File: src/rtl/clk_gate_ctrl.sv
// Enable controller for a clock gate cell: wakes the gated domain on request and gates it off after an idle timeout.
// Optional macro CLK_GATE_FORCE_EN adds a TEST_MODE input that forces CLK_EN high for scan/DFT.
module clk_gate_ctrl #(
  parameter int unsigned WAKE_CYCLES  = 2,
  parameter int unsigned IDLE_TIMEOUT = 8,
  parameter int unsigned CNT_W        = 4
) (
  input  logic       CLK,
  input  logic       RST,
  input  logic       REQ,
  input  logic       BUSY,
`ifdef CLK_GATE_FORCE_EN
  input  logic       TEST_MODE,
`endif
  output logic       CLK_EN,
  output logic       READY,
  output logic [1:0] CG_STATE
);

  typedef enum logic [1:0] {
    ST_OFF  = 2'b00,
    ST_WAKE = 2'b01,
    ST_ON   = 2'b10,
    ST_IDLE = 2'b11
  } state_e;

  localparam logic [CNT_W-1:0] WAKE_LAST = CNT_W'(WAKE_CYCLES - 1);
  localparam logic [CNT_W-1:0] IDLE_LAST = CNT_W'(IDLE_TIMEOUT - 1);
  localparam logic [CNT_W-1:0] CNT_MAX   = {CNT_W{1'b1}};

  state_e           state_q, state_d;
  logic [CNT_W-1:0] cnt_q, cnt_d;
  logic [CNT_W-1:0] cnt_inc;
  logic             clk_en_q, clk_en_d;
  logic             ready_q, ready_d;

  // Saturating increment of the shared wake/idle counter.
  assign cnt_inc = (cnt_q == CNT_MAX) ? cnt_q : cnt_q + CNT_W'(1);

  // Next-state logic; outputs are decoded from the next state so they register with it.
  always_comb begin
    state_d = state_q;
    cnt_d   = cnt_q;
    case (state_q)
      ST_OFF: begin
        if (REQ) begin
          state_d = ST_WAKE;
          cnt_d   = '0;
        end
      end
      ST_WAKE: begin
        if (cnt_q == WAKE_LAST) begin
          state_d = ST_ON;
          cnt_d   = '0;
        end else begin
          cnt_d = cnt_inc;
        end
      end
      ST_ON: begin
        if (!REQ && !BUSY) begin
          state_d = ST_IDLE;
          cnt_d   = '0;
        end
      end
      ST_IDLE: begin
        if (REQ || BUSY) begin
          state_d = ST_ON;
          cnt_d   = '0;
        end else if (cnt_q == IDLE_LAST) begin
          state_d = ST_OFF;
          cnt_d   = '0;
        end else begin
          cnt_d = cnt_inc;
        end
      end
      default: begin
        state_d = ST_OFF;
        cnt_d   = '0;
      end
    endcase
    clk_en_d = (state_d != ST_OFF);
    ready_d  = (state_d == ST_ON) || (state_d == ST_IDLE);
  end

  always_ff @(posedge CLK or negedge RST) begin
    if (!RST) begin
      state_q  <= ST_OFF;
      cnt_q    <= '0;
      clk_en_q <= 1'b0;
      ready_q  <= 1'b0;
    end else begin
      state_q  <= state_d;
      cnt_q    <= cnt_d;
      clk_en_q <= clk_en_d;
      ready_q  <= ready_d;
    end
  end

`ifdef CLK_GATE_FORCE_EN
  assign CLK_EN = clk_en_q | TEST_MODE;
`else
  assign CLK_EN = clk_en_q;
`endif
  assign READY    = ready_q;
  assign CG_STATE = state_q;

endmodule

File: config.mk
export PLATFORM = ihp-sg13g2
export DESIGN_NAME = clk_gate_ctrl
export DESIGN_NICKNAME = d
export VERILOG_FILES = /design/src/rtl/clk_gate_ctrl.sv
export SDC_FILE = /design/constraint.sdc
export NUM_CORES = 1
export LEC_CHECK = 0
export ABC_AREA = 1
export BUFFER_PORTS_ARGS = -buffer_cell sg13g2_buf_2
export CORE_AREA = 18 18 81 84
export CTS_CLUSTER_DIAMETER = 60
export DETAILED_ROUTE_END_ITERATION = 6
export DIE_AREA = 0 0 99 102
export GPL_TIMING_DRIVEN = 1
export MAX_ROUTING_LAYER = Metal4
export SYNTH_ARGS = -nofsm -noshare
export SYNTH_HDL_FRONTEND = slang
export SYNTH_SLANG_ARGS = --single-unit
File: constraint.sdc
create_clock -name CLK -period 1.42 [get_ports CLK]
set_input_delay 0 -clock CLK [delete_from_list [all_inputs] [get_ports CLK]]
set_output_delay 0 -clock CLK [all_outputs]
set_load 0.01 [all_outputs]
==> out/metrics.csv, run 1 <==
stage,metric,value,unit
place,DP Cell Count,63,
yosys,Cells after Synth,57,
floorplanning,core area,4010,sq um
timing,fin crit share,0.5671,
cts,TritonCTS sink count,7,
global_route,vias in the first global route,347,
yosys,Ys Warns,1,
yosys,Synth top area share,0.4511,
place,gpl congestion,0.5729,
timing,Setup WS post-layout,0.6147,ns
timing,final setup vio count,0,
yosys,Mapped Area,760.2,sq um
drt,DR pass1 iterations,3,
timing,final hold viol count,0,
drt,DR WL/cell,18.49,microns
setup_path,Worst path slowest cell,dfrbpq_1,
timing,Period minus WS final,0.8053,ns
layout,Layout fillers,296,
worst_hold_path,Hold Path Class,in2async,
floorplanning,Chip Width,99,microns
setup_path,Setup CP Type,reg2reg,
layout,share of layout cells above drive strength 1,0.2985,
drt,wl on Metal2,704,microns
pwr,Flop pwr share,0.714,
cts,clk slew on worst S/H paths,0.05,ns
pwr,internal power,288.1,uW
floorplanning,Rows,17,
drt,Routed Antenna Nets,0,
drt,Metal4 Routed Length,10,microns
pwr,clock share of power,0.262,
global_route,gr usage total,0.02793,
timing,Layout Skew,0.003007,ns
timing,FMAX,1242,MHz
global_route,first-pass GRT wire length,2088,microns
run,number of max-cap violations,0,
setup_path,Worst setup SP type,flop,
timing,Slew HR,0.9376,
drt,WL Metal3,524,microns
yosys,"Seq/Total Area, Yosys",0.4511,
drt,vias,343,
timing,max-fanout violation count,0,
cts,post_cts resized,0,
floorplanning,Die ar.,10100,sq um
yosys,synth unique cells,18,
floorplanning,tapcell count,0,
place,Place WS,0.6278,ns
layout,Layout Nets,72,
place,dpl hpwl,1013,microns
setup_path,CP cell instances,nand2_2 > nor3_2 > inv_2 > nand2_2 > nor2b_2 > nand2_2,
layout,sequential cell area,342.9,sq um
global_route,initial antenna violation count,0,
floorplanning,Initial Util,0.1896,
run_status,outcome,"complete, no violations",
timing,worst hold slack,0.09046,ns
timing,Slew Limit Fails,0,
setup_path,crit path DAT,0.84,ns
layout,ant diodes,0,
setup_path,critical path capture point type,flop,
drt,1st-iter DRT viols,24,
drt,vias per inst,5.119,
pwr,Comb power frac,0.024,
layout,multi-input logic area,342.9,sq um
pwr,Sw Pwr,49.59,uW
place,number of port buffers,7,
yosys,Avg Synthesized Cell Area,13.34,sq um
cts,CTS H-tree lvls,1,
pwr,Switching Share,0.1468,
yosys,flop and latch count out of synthesis,7,
yosys,largest area contributor in the netlist,dfrbpq_1,
drt,final WL,1239,microns
pwr,leakage power,199.5,nW
pwr,Worst VDD drop,1859,uV
layout,Layout Cells excl Fill,67,
cts,CTS tree,done,
timing,Slew @ Worst Pin,0.1565,ns
setup_path,Crit path largest cell delay,0.23,ns
cts,cts bufs inserted,3,
place,placed instance area,816.5,sq um
setup_path,worst-path fanout max,4,
timing,RSZ-0062 raised after global routing,false,
cts,# hold bufs at CTS,0,
layout,design area,849.1,sq um
cts,number of setup buffers added after CTS,0,
floorplanning,chip height,102,microns
cts,root buffer cell,buf_2,
global_route,grt total ovfl,0,
drt,# DRC,0,
cts,worst-skew pair later-pin latency,0.15,ns
global_route,pin count of the biggest net entering global routing,8,
timing,TNS Setup,0,ns
setup_path,crit-path most repeated cell,nand2_2,
cts,Longest Clk Path Bufs,2,
setup_path,CP Data Required Time,1.46,ns
layout,Layout area overhead,11.69,%
floorplanning,I/O Pins,8,
pwr,PwrDens,397.9,nW/um^2
yosys,largest cells by area after synthesis,"dfrbpq_1 (45%), nand2_1 (14%), inv_1 (6.4%)",
yosys,Synth Net Count,61,
==> state kept, by name (all words and copies together), names as in the netlist <==
| signal | flops |
|---|---|
| CG_STATE | 1 |
| READY | 1 |
| CLK_EN | 1 |
| cnt_q | 4 |
==> synth_stat cells <==
master     n
nor2_2     2
nand3_1    2
nand2_1   15
nor3_1     2
dfrbpq_1   7
nand2b_1   2
inv_2      1
nor3_2     1
nor2b_2    1
a21oi_2    1
o21ai_1    4
xnor2_1    1
inv_4      1
nor2_1     3
a21oi_1    1
inv_1      9
buf_1      1
nand2_2    3
==> power by group through the flow <==
stage          registers (mW)  clock network (mW)  logic, mW
2_1_floorplan           0.244                   0    0.00241
3_3_place_gp            0.244                   0    0.00812
3_5_place_dp            0.244                   0    0.00833
4_1_cts                 0.241              0.0915    0.00835
5_1_grt                 0.241               0.103    0.00940
6_report                0.241              0.0885    0.00819
==> logic make-up after synthesis <==
kind of cell,synth area share
DFF,0.4511
AOI/OAI and AO/OA,0.07876
buffers and inverters,0.09785
xor gates and xnor gates,0.01909
and+or+nand+nor,0.3532
==> critical path, delay by kind of cell (launching register included) <==
kind,cells,cell delay (ns)
buffers and inverters,1,0.06
flip-flops,1,0.23
AND/OR/NAND/NOR,5,0.42
==> layout by cell type (no fill, tap or decap), drive strengths merged <==
master | netlist | routed
nand3 | 2 | 2
nor2b | 1 | 1
nand2b | 2 | 2
nor3 | 3 | 3
o21ai | 4 | 4
nor2 | 5 | 5
buf | 1 | 10
xnor2 | 1 | 1
a21oi | 2 | 2
nand2 | 18 | 18
dfrbpq | 7 | 7
inv | 11 | 12
==> final timing paths <==
| kind | end | slack (ns) | from | depth (start not counted) |
|---|---|---|---|---|
| max | CLK_EN | 0.61 | cnt_q[1] | 6 |
| min | cnt_q[0] | 0.09 | RST | 1 |
| max reg2reg | CLK_EN | 0.61 | cnt_q[1] | 6 |
| min reg2reg | cnt_q[2] | 0.32 | cnt_q[2] | 2 |
| max in group asynchronous | READY | 1.31 | RST | 1 |
| min in group CLK | cnt_q[3] | 0.18 | REQ | 6 |
==> metrics by stage <==
step	utilization	power, mW
floorplan	-	0.2466
global placement	0.2036	0.2522
detailed placement	0.2036	0.2524
CTS	0.2118	0.3409
global route	0.2118	0.3528
finish	0.2118	0.3379
==> metal layers <==
metal	track usage	part of all wire
Metal2	0.04701	0.57
Metal3	0.03493	0.42
Metal4	0	0.0081
Metal5	-	0
==> layout make-up <==
type / count / area share
repair buffers: 7 / 0.07479
multi-input cells: 38 / 0.4038
inverters: 11 / 0.07906
flip-flops and latches: 7 / 0.4038
clock inverters: 1 / 0.006410
clock buffers: 3 / 0.03205
(Power assumes the default switching activity.)
==> run 2, diff against run 1 <==
- clock period: 1.42 -> 0.8 ns (I/O delays scaled with it)
==> out/metrics.csv, run 2 (same netlist as run 1, synthesis figures left out) <==
stage,metric,value,unit
pwr,total power,604.2,uW
timing,Period minus WS final,0.7909,ns
layout,Reg with most FFs,cnt_q,
cts,CTS tree,done,
drt,DR pass1 iterations,3,
global_route,pin count of the biggest net entering global routing,8,
floorplanning,chip height,102,microns
floorplanning,I/O Pins,8,
setup_path,Top delay family on crit path,simple AND/OR/NAND/NOR gates,
floorplanning,tapcell count,0,
setup_path,critical path buffer and inverter count,1,
global_route,first-pass GRT wire length,2246,microns
layout,Layout area overhead,20.52,%
layout,number of flip-flops under the largest register name,4,
pwr,PwrDens,659.4,nW/um^2
drt,final WL,1368,microns
floorplanning,Die ar.,10100,sq um
timing,Layout Skew,0.001027,ns
drt,vias,355,
timing,final hold viol count,0,
pwr,leakage power,195.6,nW
cts,worst-skew pair later-pin latency,0.15,ns
cts,clk slew on worst S/H paths,0.05,ns
timing,RSZ-0062 raised after global routing,true,
place,gpl congestion,0.5713,
setup_path,critical path capture point type,flop,
drt,Routed Antenna Nets,0,
layout,design area,916.3,sq um
setup_path,crit path DAT,0.83,ns
cts,Longest Clk Path Bufs,2,
drt,vias per inst,4.931,
place,Place WS,0.02899,ns
timing,fin crit share,0.9886,
layout,"commonest non-fill, non-tap cell in the layout",nand2_1,
floorplanning,Initial Util,0.1896,
cts,CTS H-tree lvls,1,
floorplanning,Rows,17,
global_route,vias in the first global route,352,
run_status,outcome,"complete, no violations",
setup_path,Worst setup SP type,flop,
global_route,gr usage total,0.02923,
run,number of max-cap violations,0,
setup_path,worst-path fanout max,4,
timing,FMAX,1264,MHz
timing,Slew Limit Fails,0,
timing,max-fanout violation count,0,
place,dpl hpwl,995.8,microns
global_route,initial antenna violation count,0,
setup_path,Worst path slowest cell,dfrbpq_2,
place,placed instance area,823.7,sq um
timing,Slew @ Worst Pin,0.1407,ns
floorplanning,core area,4010,sq um
drt,# DRC,0,
worst_hold_path,Hold Path Class,in2async,
layout,share of layout cells above drive strength 1,0.4167,
layout,ant diodes,0,
global_route,grt total ovfl,0,
floorplanning,Chip Width,99,microns
cts,# hold bufs at CTS,0,
setup_path,crit-path most repeated cell,nand2_2,
timing,Slew HR,0.9439,
layout,Layout Nets,77,
drt,1st-iter DRT viols,31,
timing,final setup vio count,0,
timing,Setup WS post-layout,0.009125,ns
place,number of port buffers,7,
cts,TritonCTS sink count,7,
setup_path,Crit path largest cell delay,0.22,ns
layout,most frequent cells in the layout,"nand2_1 (12), inv_1 (10), buf_2 (10)",
setup_path,CP Data Required Time,0.84,ns
drt,DR WL/cell,19.00,microns
setup_path,Setup CP Type,reg2reg,
setup_path,CP cell instances,nand2_2 > nor3_2 > inv_2 > nand2_2 > nor2b_2 > nand2_2,
cts,cts bufs inserted,3,
pwr,Worst VDD drop,2591,uV
cts,root buffer cell,buf_2,
==> run 2: area by class of cell <==
cell class | count | area [sq um]
Fill cell | 293 | 3094
Multi-Input combinational cell | 38 | 366.5
Sequential cell | 7 | 350.2
Timing Repair Buffer | 12 | 99.79
Inverter | 11 | 67.13
Clock buffer | 3 | 27.22
Clock inverter | 1 | 5.443
==> run 2: power by group <==
group | internal, mW | switching, mW | total (mW)
clock | 0.0778 | 0.0810 | 0.159
sequential | 0.429 | 0 | 0.429
combinational | 0.00600 | 0.00985 | 0.0159
==> run 2: worst register-to-register path, delay by kind of cell, from the launching register on <==
| family | cells | stage delay [ns] |
|---|---|---|
| buf+inv | 1 | 0.06 |
| flops | 1 | 0.22 |
| simple gates | 5 | 0.39 |
==> run 2: per-stage QoR <==
stage          utilization  TNS (ns)  hold WS (ns)  instances
2_1_floorplan            -         0       0.09701         57
3_3_place_gp        0.2054         0        0.2348         64
3_5_place_dp        0.2054         0        0.2349         64
4_1_cts             0.2172         0       0.09340         69
5_1_grt             0.2285   -0.1581       0.09107         72
6_report            0.2285         0       0.09219         72
==> run 2: timing repair <==
item / 4_1_cts / 5_1_grt
resized for setup: 3 / 7
pin swaps: 1 / 1
setup buffers: 1 / 3
setup endpoints to repair: 2 / 6
hold endpoints to repair: 0 / 0
cloned: 0 / 0
==> run 2: routing by layer <==
metal   track usage  share of wire  wire [microns]  vias up
Metal1            -              -               -      207
Metal2      0.05172           0.59             804      142
Metal3      0.03456           0.39             538        6
Metal4            0          0.018              25        0
Metal5            -              0               0        -
==> run 2: final timing paths <==
| kind | depth (start not counted) | endpoint | start | slack [ns] |
|---|---|---|---|---|
| min | 1 | cnt_q[0] | RST | 0.09 |
| max | 6 | CLK_EN | cnt_q[1] | 0.009 |
| max reg2reg | 6 | CLK_EN | cnt_q[1] | 0.009 |
| max in group asynchronous | 1 | cnt_q[2] | RST | 0.69 |
| min in group CLK | 6 | cnt_q[3] | BUSY | 0.18 |
| min reg2reg | 2 | cnt_q[2] | cnt_q[2] | 0.33 |
==> run 3, diff against run 2 <==
- CAP_MARGIN: not set -> 5
- SKIP_LAST_GASP: not set -> 1
- clock period: 0.8 -> 0.85 ns (I/O delays scaled with it)
==> out/metrics.csv, run 3 (same netlist as run 1, synthesis figures left out) <==
stage,metric,value,unit
run_status,outcome,"complete, no violations",
drt,Routed Antenna Nets,0,
drt,DR pass1 iterations,4,
place,placed instance area,823.7,sq um
pwr,total power,564.5,uW
place,gpl congestion,0.5724,
timing,Slew HR,0.9409,
setup_path,CP cell instances,buf_2 > nor3_2 > inv_2 > nand2_2 > nor2b_2 > nand2_2,
cts,clk slew on worst S/H paths,0.05,ns
floorplanning,tapcell count,0,
global_route,first-pass GRT wire length,2181,microns
layout,design area,889.1,sq um
drt,wl on Metal2,709,microns
pwr,PwrDens,635.0,nW/um^2
timing,RSZ-0062 raised after global routing,false,
drt,# DRC,0,
floorplanning,chip height,102,microns
floorplanning,Rows,17,
setup_path,crit path DAT,0.79,ns
timing,Setup WS post-layout,0.09399,ns
setup_path,worst-path fanout max,3,
global_route,pin count of the biggest net entering global routing,8,
cts,# hold bufs at CTS,0,
pwr,leakage power,195.9,nW
drt,1st-iter DRT viols,20,
drt,vias,352,
cts,cts bufs inserted,3,
pwr,Worst VDD drop,3817,uV
drt,Top Layer Used,Metal4,
drt,WL Metal3,548,microns
drt,vias per inst,4.958,
setup_path,Worst setup SP type,flop,
layout,multi-input logic area,346.6,sq um
cts,Longest Clk Path Bufs,2,
drt,final WL,1270,microns
pwr,Sw Pwr,81.77,uW
run,number of max-cap violations,0,
global_route,gr usage total,0.02880,
global_route,vias in the first global route,387,
floorplanning,Initial Util,0.1896,
timing,Slew @ Worst Pin,0.1482,ns
timing,Period minus WS final,0.7560,ns
setup_path,CP Data Required Time,0.88,ns
layout,ant diodes,0,
layout,share of layout cells above drive strength 1,0.3521,
pwr,Switching Share,0.1449,
floorplanning,core area,4010,sq um
global_route,grt total ovfl,0,
timing,Layout Skew,0.003018,ns
timing,FMAX,1323,MHz
layout,Layout area overhead,16.95,%
layout,Layout fillers,296,
worst_hold_path,Hold Path Class,in2async,
layout,"commonest non-fill, non-tap cell in the layout",nand2_1,
timing,Slew Limit Fails,0,
timing,max-fanout violation count,0,
drt,DR WL/cell,17.89,microns
cts,root buffer cell,buf_2,
place,number of port buffers,7,
timing,fin crit share,0.8894,
timing,final setup vio count,0,
floorplanning,I/O Pins,8,
layout,most frequent cells in the layout,"nand2_1 (14), buf_2 (11), inv_1 (10)",
floorplanning,Chip Width,99,microns
drt,Metal4 Routed Length,12,microns
cts,CTS tree,done,
cts,worst-skew pair later-pin latency,0.15,ns
cts,TritonCTS sink count,7,
layout,number of flip-flops under the largest register name,4,
floorplanning,Die ar.,10100,sq um
setup_path,critical path capture point type,flop,
global_route,initial antenna violation count,0,
layout,Layout Nets,76,
setup_path,Setup CP Type,reg2reg,
layout,Reg with most FFs,cnt_q,
timing,final hold viol count,0,
layout,sequential cell area,348.4,sq um
cts,CTS H-tree lvls,1,
setup_path,Worst path slowest cell,dfrbpq_2,
setup_path,crit-path most repeated cell,nand2_2,
place,dpl hpwl,986.3,microns
pwr,Comb power frac,0.024,
pwr,clock share of power,0.260,
place,Place WS,0.06892,ns
setup_path,Crit path largest cell delay,0.19,ns
pwr,internal power,482.5,uW
timing,TNS Setup,0,ns
pwr,Flop pwr share,0.716,
-- run 3: cell count changes in the layout (fill, tap and decap cells not counted), sizes merged --
cell / change
buf: -1
-- run 3: power groups by stage --
| stage | sequential (mW) | clock, mW | combinational (mW) |
|---|---|---|---|
| after detailed placement | 0.408 | 0 | 0.0138 |
| after global routing | 0.403 | 0.178 | 0.0156 |
| final | 0.404 | 0.147 | 0.0138 |
| after floorplan | 0.408 | 0 | 0.00403 |
| after global placement | 0.408 | 0 | 0.0136 |
| after CTS | 0.403 | 0.150 | 0.0138 |
-- run 3: final cells by class --
class,count,area share
sequential,7,0.3918
multi-input combinational,38,0.3898
timing repair buffer,11,0.1061
inverter,11,0.07551
clock buffer,3,0.03061
clock inverter,1,0.006122
-- run 3: path summary, 6_finish.rpt --
check	startpoint	endpoint	slack (ns)	cells after the start
max	cnt_q[3]	CLK_EN	0.09	6
min	RST	cnt_q[0]	0.1	1
max reg2reg	cnt_q[3]	CLK_EN	0.09	6
min reg2reg	cnt_q[2]	cnt_q[2]	0.33	2
max in group asynchronous	RST	CG_STATE[0]	0.73	1
min in group CLK	REQ	cnt_q[3]	0.18	6
-- run 3: metrics by stage --
stage          hold slack, ns  instances  utilization
2_1_floorplan         0.09701         57            -
3_3_place_gp           0.2397         64       0.2054
3_5_place_dp           0.2374         64       0.2054
4_1_cts               0.09143         68       0.2136
5_1_grt               0.08756         71       0.2217
6_report              0.09519         71       0.2217
-- run 3: critical path: cells and delay by family, from the launching register on --
family,cells,cell delay (ns)
simple gates,4,0.32
flops,1,0.19
buf+inv,2,0.14
-- run 3: routing by layer --
metal,GRT usage,up-vias
Metal4,0,0
Metal1,-,205
Metal3,0.03828,10
Metal2,0.04560,137
Metal5,-,-
-- run 3: timing repair --
item                       4_1_cts  5_1_grt
setup endpoints to repair        0        3
setup buffers                    0        3
resized for setup                0        4
